<file path="src/rtl/conv_window_gen.sv">
// conv_window_gen -- streaming 3x3xCH sliding-window generator.
//
// Takes a raster-order pixel stream (CH signed channels per pixel), keeps the
// two previous image lines in line buffers and presents one complete 3x3xCH
// window for every valid (non-padded) output position. Windows are handed to
// the multiply/reduce stage as a flat NWIN-entry operand array.
//
// Ports:
//   clk      clock
//   rst      asynchronous active-high reset (counters, window, valid/last)
//   clr      synchronous frame restart; wins over a simultaneous accept
//   s_valid  input pixel valid
//   s_ready  input pixel accepted when s_valid && s_ready (= !m_valid || m_ready)
//   s_data   one pixel, CH signed samples
//   m_valid  window valid
//   m_ready  downstream accepts window
//   m_win    window, index (ky*3+kx)*CH + c; ky=0 oldest row, kx=0 oldest column
//   m_last   marks the final window of a frame
module conv_window_gen #(
  parameter int IMG_W  = 32,
  parameter int IMG_H  = 32,
  parameter int CH     = 3,
  parameter int IWIDTH = 8,
  localparam int NWIN  = 9 * CH
) (
  input  logic                     clk,
  input  logic                     rst,
  input  logic                     clr,
  input  logic                     s_valid,
  output logic                     s_ready,
  input  logic signed [IWIDTH-1:0] s_data [CH],
  output logic                     m_valid,
  input  logic                     m_ready,
  output logic signed [IWIDTH-1:0] m_win [NWIN],
  output logic                     m_last
);

  localparam int CW = (IMG_W > 1) ? $clog2(IMG_W) : 1;
  localparam int RW = (IMG_H > 1) ? $clog2(IMG_H) : 1;
  localparam logic [CW-1:0] COL_LAST = CW'(IMG_W - 1);
  localparam logic [RW-1:0] ROW_LAST = RW'(IMG_H - 1);
  localparam logic [CW-1:0] COL_TWO  = CW'(2);
  localparam logic [RW-1:0] ROW_TWO  = RW'(2);

  logic [CW-1:0] col_q, col_d;
  logic [RW-1:0] row_q, row_d;
  logic          m_valid_q, m_valid_d;
  logic          m_last_q, m_last_d;

  logic signed [IWIDTH-1:0] win_q [3][3][CH];
  logic signed [IWIDTH-1:0] win_d [3][3][CH];

  // lb1 holds row r-1, lb0 holds row r-2 at each column.
  logic signed [IWIDTH-1:0] lb0_q [IMG_W][CH];
  logic signed [IWIDTH-1:0] lb1_q [IMG_W][CH];

  logic accept;
  logic col_end;
  logic row_end;
  logic emit;

  assign s_ready = !m_valid_q || m_ready;
  // A clr cycle drops the offered pixel even though s_ready may be high.
  assign accept  = s_valid && s_ready && !clr;
  assign col_end = (col_q == COL_LAST);
  assign row_end = (row_q == ROW_LAST);
  assign emit    = accept && (row_q >= ROW_TWO) && (col_q >= COL_TWO);

  always_comb begin
    col_d     = col_q;
    row_d     = row_q;
    m_valid_d = m_valid_q;
    m_last_d  = m_last_q;
    win_d     = win_q;

    if (clr) begin
      col_d     = '0;
      row_d     = '0;
      m_valid_d = 1'b0;
      m_last_d  = 1'b0;
    end else begin
      if (m_ready) begin
        m_valid_d = 1'b0;
        m_last_d  = 1'b0;
      end

      // accept implies the current window is either consumed or invalid,
      // so the shift never disturbs a held output.
      if (accept) begin
        for (int ky = 0; ky < 3; ky++) begin
          for (int c = 0; c < CH; c++) begin
            win_d[ky][0][c] = win_q[ky][1][c];
            win_d[ky][1][c] = win_q[ky][2][c];
          end
        end
        for (int c = 0; c < CH; c++) begin
          win_d[0][2][c] = lb0_q[col_q][c];
          win_d[1][2][c] = lb1_q[col_q][c];
          win_d[2][2][c] = s_data[c];
        end

        if (col_end) begin
          col_d = '0;
          row_d = row_end ? '0 : row_q + 1'b1;
        end else begin
          col_d = col_q + 1'b1;
        end

        if (emit) begin
          m_valid_d = 1'b1;
          m_last_d  = row_end && col_end;
        end
      end
    end
  end

  always_ff @(posedge clk or posedge rst) begin
    if (rst) begin
      col_q     <= '0;
      row_q     <= '0;
      m_valid_q <= 1'b0;
      m_last_q  <= 1'b0;
      for (int ky = 0; ky < 3; ky++) begin
        for (int kx = 0; kx < 3; kx++) begin
          for (int c = 0; c < CH; c++) begin
            win_q[ky][kx][c] <= '0;
          end
        end
      end
    end else begin
      col_q     <= col_d;
      row_q     <= row_d;
      m_valid_q <= m_valid_d;
      m_last_q  <= m_last_d;
      win_q     <= win_d;
    end
  end

  // Line buffers carry no reset: rows 0-1 of every frame rewrite them
  // before any window can use their contents.
  always_ff @(posedge clk) begin
    if (accept) begin
      for (int c = 0; c < CH; c++) begin
        lb0_q[col_q][c] <= lb1_q[col_q][c];
        lb1_q[col_q][c] <= s_data[c];
      end
    end
  end

  assign m_valid = m_valid_q;
  assign m_last  = m_last_q;

  for (genvar ky = 0; ky < 3; ky++) begin : g_row
    for (genvar kx = 0; kx < 3; kx++) begin : g_col
      for (genvar c = 0; c < CH; c++) begin : g_ch
        assign m_win[(ky*3+kx)*CH+c] = win_q[ky][kx][c];
      end
    end
  end

endmodule
</file>
<file path="config.mk">
export PLATFORM = asap7
export DESIGN_NAME = conv_window_gen
export DESIGN_NICKNAME = d
export VERILOG_FILES = /design/src/rtl/conv_window_gen.sv
export SDC_FILE = /design/constraint.sdc
export NUM_CORES = 2
export LEC_CHECK = 0
export BUFFER_PORTS_ARGS = -buffer_cell BUFx4_ASAP7_75t_R
export CORE_UTILIZATION = 32
export CORNER = WC
export CTS_CLUSTER_DIAMETER = 8
export DETAILED_ROUTE_END_ITERATION = 7
export RECOVER_POWER = 100
export SLEW_MARGIN = 20
export SYNTH_ARGS = -nofsm -noshare
export SYNTH_HDL_FRONTEND = slang
export SYNTH_SLANG_ARGS = --single-unit
</file>
<file path="constraint.sdc">
# times in ps, capacitances in fF
create_clock -name clk -period 1170 [get_ports clk]
set_clock_uncertainty 5 [all_clocks]
set_input_delay 58.5 -clock clk [delete_from_list [all_inputs] [get_ports clk]]
set_output_delay 58.5 -clock clk [all_outputs]
set_load 5 [all_outputs]
</file>
<file path="asap7_excerpts/config.mk">
# Excerpt of asap7/config.mk
# A value set with ?= is a default, which the design's own settings replace.
export DONT_USE_CELLS          = *x1p*_ASAP7* *xp*_ASAP7*
export DONT_USE_CELLS          += SDF* ICG*
export IO_PLACER_H             ?= M4
export IO_PLACER_V             ?= M5
export MIN_ROUTING_LAYER       ?= M2
export MIN_CLK_ROUTING_LAYER   ?= M4
export MAX_ROUTING_LAYER       ?= M7
</file>
<file path="asap7_excerpts/tech.lef">
# Excerpt of asap7/lef/asap7_tech_1x_201209.lef
LAYER M2
  TYPE ROUTING ;
  DIRECTION HORIZONTAL ;
  WIDTH 0.018 ;
  PITCH 0.045 0.036 ;
END M2
LAYER M3
  TYPE ROUTING ;
  DIRECTION VERTICAL ;
  PITCH 0.036 ;
  WIDTH 0.018 ;
END M3
LAYER M4
  TYPE ROUTING ;
  DIRECTION HORIZONTAL ;
  PITCH 0.048 ;
  WIDTH 0.024 ;
END M4
LAYER M5
  TYPE ROUTING ;
  DIRECTION VERTICAL ;
  PITCH 0.048 ;
  WIDTH 0.024 ;
END M5
LAYER M6
  TYPE ROUTING ;
  DIRECTION HORIZONTAL ;
  PITCH 0.064 ;
  WIDTH 0.032 ;
END M6
LAYER M7
  TYPE ROUTING ;
  DIRECTION VERTICAL ;
  PITCH 0.064 ;
  WIDTH 0.032 ;
  TYPE ROUTING ;
  DIRECTION VERTICAL ;
END M7
# Excerpt of asap7/lef/asap7sc7p5t_28_R_1x_220121a.lef
SITE asap7sc7p5t
  CLASS CORE ;
  SIZE 0.054 BY 0.270 ;
END asap7sc7p5t
</file>
<file path="asap7_excerpts/setRC.tcl">
# Excerpt of asap7/setRC.tcl
# kohm/um and fF/um, for estimates until the routed wires are extracted.
set_layer_rc -layer M2 -resistance 4.62311E-02 -capacitance 1.84542E-01
set_layer_rc -layer M3 -resistance 3.63251E-02 -capacitance 1.53955E-01
set_layer_rc -layer M4 -resistance 2.03083E-02 -capacitance 1.89434E-01
set_layer_rc -layer M5 -resistance 1.93005E-02 -capacitance 1.71593E-01
set_layer_rc -layer M6 -resistance 1.18619E-02 -capacitance 1.76146E-01
set_layer_rc -layer M7 -resistance 1.25311E-02 -capacitance 1.47030E-01
set_wire_rc -signal -resistance 3.23151E-02 -capacitance 1.73323E-01
set_wire_rc -clock -resistance 5.13971E-02 -capacitance 1.44549E-01
</file>
<file path="asap7_excerpts/cells.lib">
/* Parts of the Liberty data used for synthesis and timing (excerpt, values as in the source). It
   holds, for a selection of cell families, the type with the most instances after synthesis. It
   also covers part of the worst setup path after layout. Delay tables are given for some arcs of
   that path. The other tables are samples, cut to their first index points. All files have the
   units and conditions of the first. Other cells, attributes and tables are omitted. */
/* asap7/lib/NLDM/asap7sc7p5t_INVBUF_RVT_SS_nldm_220122.lib.gz */
library (asap7sc7p5t_INVBUF_RVT_SS_nldm_211120) {
  delay_model : table_lookup;
  capacitive_load_unit (1,ff);
  leakage_power_unit : "1pW";
  time_unit : "1ps";
  voltage_unit : "1V";
  nom_temperature : 100;
  nom_voltage : 0.63;
  operating_conditions (PVT_0P63V_100C) {
    process : 1;
    temperature : 100;
    voltage : 0.63;
  }
  lu_table_template (delay_template_7x7_x1) {
    variable_1 : input_net_transition;
    variable_2 : total_output_net_capacitance;
  }
  cell (BUFx2_ASAP7_75t_R) {
    area : 0.0729;
    pin (Y) {
      direction : output;
      function : "A";
      max_capacitance : 92.16;
      timing () {
        related_pin : "A";
        timing_sense : positive_unate;
        timing_type : combinational;
        cell_fall (delay_template_7x7_x1) {
          index_1 ("5, 10, 20, 40, 80, 160, 320");
          index_2 ("1.44, 2.88, 5.76, 11.52, 23.04, 46.08, 92.16");
          values ( \
            "27.6902, 32.3373, 40.2369, 54.6986, 82.7959, 138.678, 250.223", \
            "29.3422, 33.9744, 41.8852, 56.3616, 84.4575, 140.361, 251.908", \
            "32.9584, 37.607, 45.5072, 60.0092, 88.1342, 144.035, 255.588", \
            "39.9892, 44.6455, 52.5143, 66.8659, 94.9252, 150.788, 262.339", \
            "51.0861, 56.051, 64.2226, 78.8034, 106.827, 162.144, 273.686", \
            "65.5947, 71.0918, 79.6918, 94.6481, 122.853, 178.479, 288.892", \
            "84.2326, 90.3932, 99.7744, 115.247, 143.56, 199.475, 310.949" \
          );
        }
      }
    }
    pin (A) {
      direction : input;
      capacitance : 0.5065;
    }
  }
}
/* asap7/lib/NLDM/asap7sc7p5t_OA_RVT_SS_nldm_211120.lib.gz */
library (asap7sc7p5t_OA_RVT_SS_nldm_211120) {
  lu_table_template (delay_template_7x7_x1) {
    variable_1 : input_net_transition;
    variable_2 : total_output_net_capacitance;
  }
  cell (OA21x2_ASAP7_75t_R) {
    area : 0.10206;
    leakage_power () {
      value : 2495.68;
    }
    pin (Y) {
      direction : output;
      function : "(A1 * B) + (A2 * B)";
      max_capacitance : 92.16;
    }
    pin (A1) {
      direction : input;
      capacitance : 0.513005;
    }
    pin (A2) {
      direction : input;
      capacitance : 0.542924;
    }
    pin (B) {
      direction : input;
      capacitance : 0.531608;
    }
  }
  cell (OA31x2_ASAP7_75t_R) {
    area : 0.2187;
    pin (Y) {
      direction : output;
      function : "(A1 * B1) + (A2 * B1) + (A3 * B1)";
      max_capacitance : 92.16;
      timing () {
        related_pin : "A2";
        timing_sense : positive_unate;
        timing_type : combinational;
        cell_fall (delay_template_7x7_x1) {
          index_1 ("5, 10, 20, 40, 80, 160, 320");
          index_2 ("1.44, 2.88, 5.76, 11.52, 23.04, 46.08, 92.16");
          values ( \
            "36.4971, 41.8951, 50.7156, 65.9421, 94.4076, 150.358, 261.91", \
            "37.677, 43.094, 51.9225, 67.1494, 95.6223, 151.575, 263.133", \
            "39.9509, 45.3691, 54.1777, 69.4179, 97.8967, 153.858, 265.416", \
            "44.241, 49.5904, 58.3991, 73.6599, 102.137, 158.083, 269.643", \
            "51.0104, 56.6557, 65.7931, 81.2652, 109.795, 165.732, 277.279", \
            "59.7797, 65.7743, 75.1446, 91.155, 120.14, 176.115, 287.692", \
            "69.9285, 76.5017, 86.6321, 102.922, 132.04, 187.979, 299.931" \
          );
        }
      }
    }
    pin (A1) {
      direction : input;
      capacitance : 0.82115;
    }
    pin (A2) {
      direction : input;
      capacitance : 0.825409;
    }
    pin (A3) {
      direction : input;
      capacitance : 1.00409;
    }
    pin (B1) {
      direction : input;
      capacitance : 0.466158;
    }
  }
}
/* asap7/lib/NLDM/asap7sc7p5t_SEQ_RVT_SS_nldm_220123.lib */
library (asap7sc7p5t_SEQ_RVT_SS_nldm_220123) {
  power_lut_template (passive_power_template_7x1) {
    variable_1 : input_transition_time;
  }
  cell (DFFHQNx1_ASAP7_75t_R) {
    area : 0.2916;
    leakage_power () {
      value : 3148.24;
    }
    pin (QN) {
      direction : output;
      function : "IQN";
      max_capacitance : 46.08;
    }
    pin (CLK) {
      direction : input;
      capacitance : 0.446638;
      internal_power () {
        when : "(!D * !QN)";
        fall_power (passive_power_template_7x1) {
          index_1 ("5, 10, 20");
          values ( \
            "0.451302, 0.449199, 0.445102" \
          );
        }
      }
    }
    pin (D) {
      direction : input;
      capacitance : 0.524726;
    }
    ff (IQN,IQNN) {
      clocked_on : "CLK";
      next_state : "!D";
    }
  }
}
/* asap7/lib/NLDM/asap7sc7p5t_SIMPLE_RVT_SS_nldm_211120.lib.gz */
library (asap7sc7p5t_SIMPLE_RVT_SS_nldm_211120) {
  power_lut_template (power_template_7x7_x1) {
    variable_1 : input_transition_time;
    variable_2 : total_output_net_capacitance;
  }
  cell (NAND2x1_ASAP7_75t_R) {
    area : 0.08748;
    leakage_power () {
      value : 1019.9;
    }
    pin (Y) {
      direction : output;
      function : "(!A) + (!B)";
      max_capacitance : 46.08;
      internal_power () {
        related_pin : "B";
        rise_power (power_template_7x7_x1) {
          index_1 ("5, 10, 20");
          index_2 ("0.72, 1.44, 2.88");
          values ( \
            "0.154834, 0.159677, 0.1632", \
            "0.148475, 0.154539, 0.158739", \
            "0.143537, 0.146808, 0.152931" \
          );
        }
      }
    }
    pin (A) {
      direction : input;
      capacitance : 0.924899;
    }
    pin (B) {
      direction : input;
      capacitance : 0.924444;
    }
  }
}
</file>
# Use of the excerpt's cells after synthesis
# cell_type count total_area_um2
set synth_cells_by_type {}
lappend synth_cells_by_type {NAND2x1 2076 181.608}
lappend synth_cells_by_type {DFFHQNx1 1536 447.898}
lappend synth_cells_by_type {OA21x2 1043 106.449}
lappend synth_cells_by_type {OA31x2 812 177.584}
lappend synth_cells_by_type {BUFx2 646 47.093}
lappend synth_cells_by_type {{types not in the excerpt (30)} 2897 315.934}
lappend synth_cells_by_type {total 9010 1276.566}

# Cell delays on the worst setup path of the routed design
# With extracted wires. A load is pins plus wire; the timer also models wire resistance, so a delay can differ from the table's value at that load.
dict set report layout_launch {
  path_kind {register to register}
  launch_clk_at_ps 148.5
}
# cell_type arc edge_in_out input_wire_delay_ps input_slew_ps load_cap_fF cell_delay_ps
set layout_arcs {}
lappend layout_arcs {DFFASRHQNx1 {CLK -> QN} {rise -> rise} 0.0 21.6 1.82 93.2}
lappend layout_arcs {BUFx2 {A -> Y} {rise -> rise} 0.1 47.4 35.92 146.2}
lappend layout_arcs {NOR2x1 {A -> Y} {rise -> fall} 7.2 278.4 4.47 104.0}
lappend layout_arcs {AND3x1 {C -> Y} {fall -> fall} 0.2 113.6 7.81 83.4}
lappend layout_arcs {BUFx2 {A -> Y} {fall -> fall} 0.8 89.8 34.20 122.1}
lappend layout_arcs {AO32x1 {B2 -> Y} {fall -> fall} 26.4 212.9 1.13 92.7}
lappend layout_arcs {OR5x1 {D -> Y} {fall -> fall} 0.2 27.3 7.00 115.1}
lappend layout_arcs {BUFx2 {A -> Y} {fall -> fall} 4.2 94.8 6.13 67.4}
lappend layout_arcs {BUFx2 {A -> Y} {fall -> fall} 0.6 41.5 5.27 51.4}
lappend layout_arcs {BUFx6f {A -> Y} {fall -> fall} 0.6 35.0 17.36 45.0}
lappend layout_arcs {OA31x2 {A2 -> Y} {fall -> fall} 7.0 45.6 0.67 42.3}
dict set report layout_capture {
  t_arrival_ps 1158.7
  required_ps 1296.2
  slack_ps 137.5
}

==> reports/metrics.cfg <==
[sta]
hold_violations = 0
post-route-min-period_ps = 1032
finalWorstSetupSlack_ps = 137.5
fmax_ghz = 0.9686
setup_tns_ps = 0
worst_pin_slew_ps = 575.9
rsz0062_at_grt = no
period_share_pct = 88.24
slew_viol_final = 1719
relSlewSlack_pct = -79.97
setup_violations = 0

[worst_setup_path]
start_kind = flip-flop
critPathKind = flip-flop to flip-flop
reg2reg_slack_ps = 138
critPathCaptureType = flip-flop
worstRegToRegCells = 10
r2r_end = lb0_q[23][13]
startpoint = col_q[4]
r2r_start = col_q[4]
crit_arrival_ps = 1159
crit_fanout = 32
critPathRequiredTime_ps = 1296

[routing]
via_count = 85900
wl_m3_um = 16020
routed_wl_um = 33740
vias_per_cell = 8.780
ant_nets = 0
wire_per_inst_um = 3.448
wl_m4_um = 3533
wl_m2_um = 13570
drc = 0
dr.pass1.iters = 6
drt_iter0_drc = 1631

[logic_synthesis]
yosysWarnings = 1
synth_common_cells = NAND2x1, DFFHQNx1, OA21x2, OA31x2, INVx1
syn_avg_cell_area_um2 = 0.1417
synth.cell_area_um2 = 1277
yosys-top-cells-area = DFFHQNx1, NAND2x1, OA31x2
async_flop_share_pct = 12.93
synth_top_area_share_pct = 35.09
synthCells = 9010
yosysTopAreaCell = DFFHQNx1
synth-seq-area-share_pct = 41.86
synth_most_common_cell = NAND2x1
yosysUniqueCellTypes = 35
ys.flop_type = DFFHQNx1
ys_seq_elements = 1764

[die]
dieArea_um2 = 4246
ioPinCount = 248
die_x_um = 65.16
die_height_um = 65.16
coreArea_um2 = 3971
rows = 233
initial_core_util_pct = 32.15

[grt]
grt_pass1_vias = 73650
grtUsageTotal_pct = 9.113
grt_max_degree = 89
overflow = 0
grt_pass1_wl_um = 47640

[placement]
gp_congestion = 0.5646
post-place-ws_ps = 276.9
hpwl_um = 20250
portBuffers = 247

[cells_and_area]
fillers = 16940
nets = 9012
drive_gt1_share_pct = 35.18
antenna_cells = 0
area_growth_pct = 6.206
final_util_pct = 34.14

[clock_network]
tritoncts = built
ctsHoldBuffers = 58
clockRootBuffer = BUFx16f
cts_buffer_depth = 3
cts_setup_buffers = 0
htreeDepth = 3
cts_buffers = 114
path_clk_slew_ps = 22
insertion_delay_ps = 154
clock-sinks = 1764

[run]
drv_cap = 0

[hold_path]
min_path_cells = 4
min_from = s_valid
hold_class = input port to flip-flop
min_to = col_q[1]

[pwr]
leakage_nw = 16310
peakVddDrop_mv = 1.847
finalPower_w = 0.003881
cellPowerDensity_nw_per_um2 = 2862

[status]
status = finished with violations
failed_checks = max-slew violations

-- worst max path at each step --
stage	to	slack (ps)	cells past startpoint
6_report	lb0_q[23][13]	138	10
5_1_grt	m_win[86]	120	8
4_1_cts	m_win[85]	270	7
3_5_place_dp	m_win[85]	277	7
3_3_place_gp	m_win[88]	279	7
2_1_floorplan	col_q[0]	2	1
-- stage by stage --
step | cells | hold slack [ps] | cell area, µm²
finish | 9784 | 19.79 | 1356
CTS | 9747 | 0.3018 | 1354
global route | 9784 | 10.14 | 1356
global placement | 9464 | 91.10 | 1280
detailed placement | 9473 | 90.96 | 1282
floorplan | 9237 | 70.64 | 1287
-- sequential cells by signal, indices dropped and copies added, names as in the netlist --
register and flops:
col_q 5, lb0_q 768, lb1_q 768, m_last 1, m_valid 1, m_win 216, row_q 5
-- area by class of cell --
cell class              instances  area (µm²)  area share, %
clock inverters                64       10.83         0.7990
repair buffers                600       58.51          4.316
inverters                     690       30.30          2.235
well taps                     701       20.44          1.508
tie cells                     228       9.973         0.7356
multi-input cells            5585       634.2          46.78
clock buffers                 152       57.20          4.219
flip-flops and latches       1764       534.3          39.41
-- cell families (layout without fill, tap and decap cells) --
group | after synthesis | in the layout | synth area share (%)
buffers and inverters | 1660 | 1506 | 8.453
XOR/XNOR | 1 | 1 | 0.01256
flip-flops | 1764 | 1764 | 41.86
other | 1 | 228 | 0.003426
AND/OR/NAND/NOR | 2667 | 2667 | 18.49
AO/OA/AOI/OAI | 2917 | 2917 | 31.18
-- cell usage in the layout (no fill, tap or decap), types with 6 or more instances in the layout --
master,count
OR4x1,25
OA31x2,812
INVx1,687
INVx3,17
INVx6,9
TIEHIx1,228
DFFHQNx1,1536
OAI21x1,119
BUFx4f,10
OR5x1,72
DFFASRHQNx1,228
BUFx10,13
AO21x1,389
AO32x1,177
AO33x2,9
BUFx3,43
NOR2x1,140
BUFx5,27
OA21x2,1043
BUFx6f,37
OR2x2,133
BUFx24,121
AND3x1,16
BUFx4,246
BUFx16f,6
AND2x2,16
AND4x1,7
INVx5,15
NAND2x1,2076
AO222x2,19
BUFx2,240
AOI21x1,6
OA211x2,336
OR3x1,179
-- power breakdown --
group          switching, W  leakage, nW  internal [W]
sequential        0.0000769         5610       0.00159
combinational      0.000399         9300      0.000340
clock              0.000565         1410      0.000898
total               0.00104        16300       0.00282
-- routing by layer --
layer / share of wire (%) / track usage [%] / up-vias
M1: - / - / 30170
M6: 0.0030 / 0 / 0
M2: 40 / 22.77 / 50010
M4: 10 / 2.001 / 441
M7: 0 / 0 / -
M3: 47 / 18.38 / 5273
M5: 1.8 / 1.162 / 2
-- worst max-delay path, stage by stage (launching register included) --
cell and delay (ps):
DFFASRHQNx1 93, BUFx2 146, NOR2x1 104, AND3x1 83, BUFx2 122, AO32x1 93, OR5x1 115, BUFx2 67
BUFx2 51, BUFx6f 45, OA31x2 42
No activity file was read; power rests on OpenSTA's default activity.
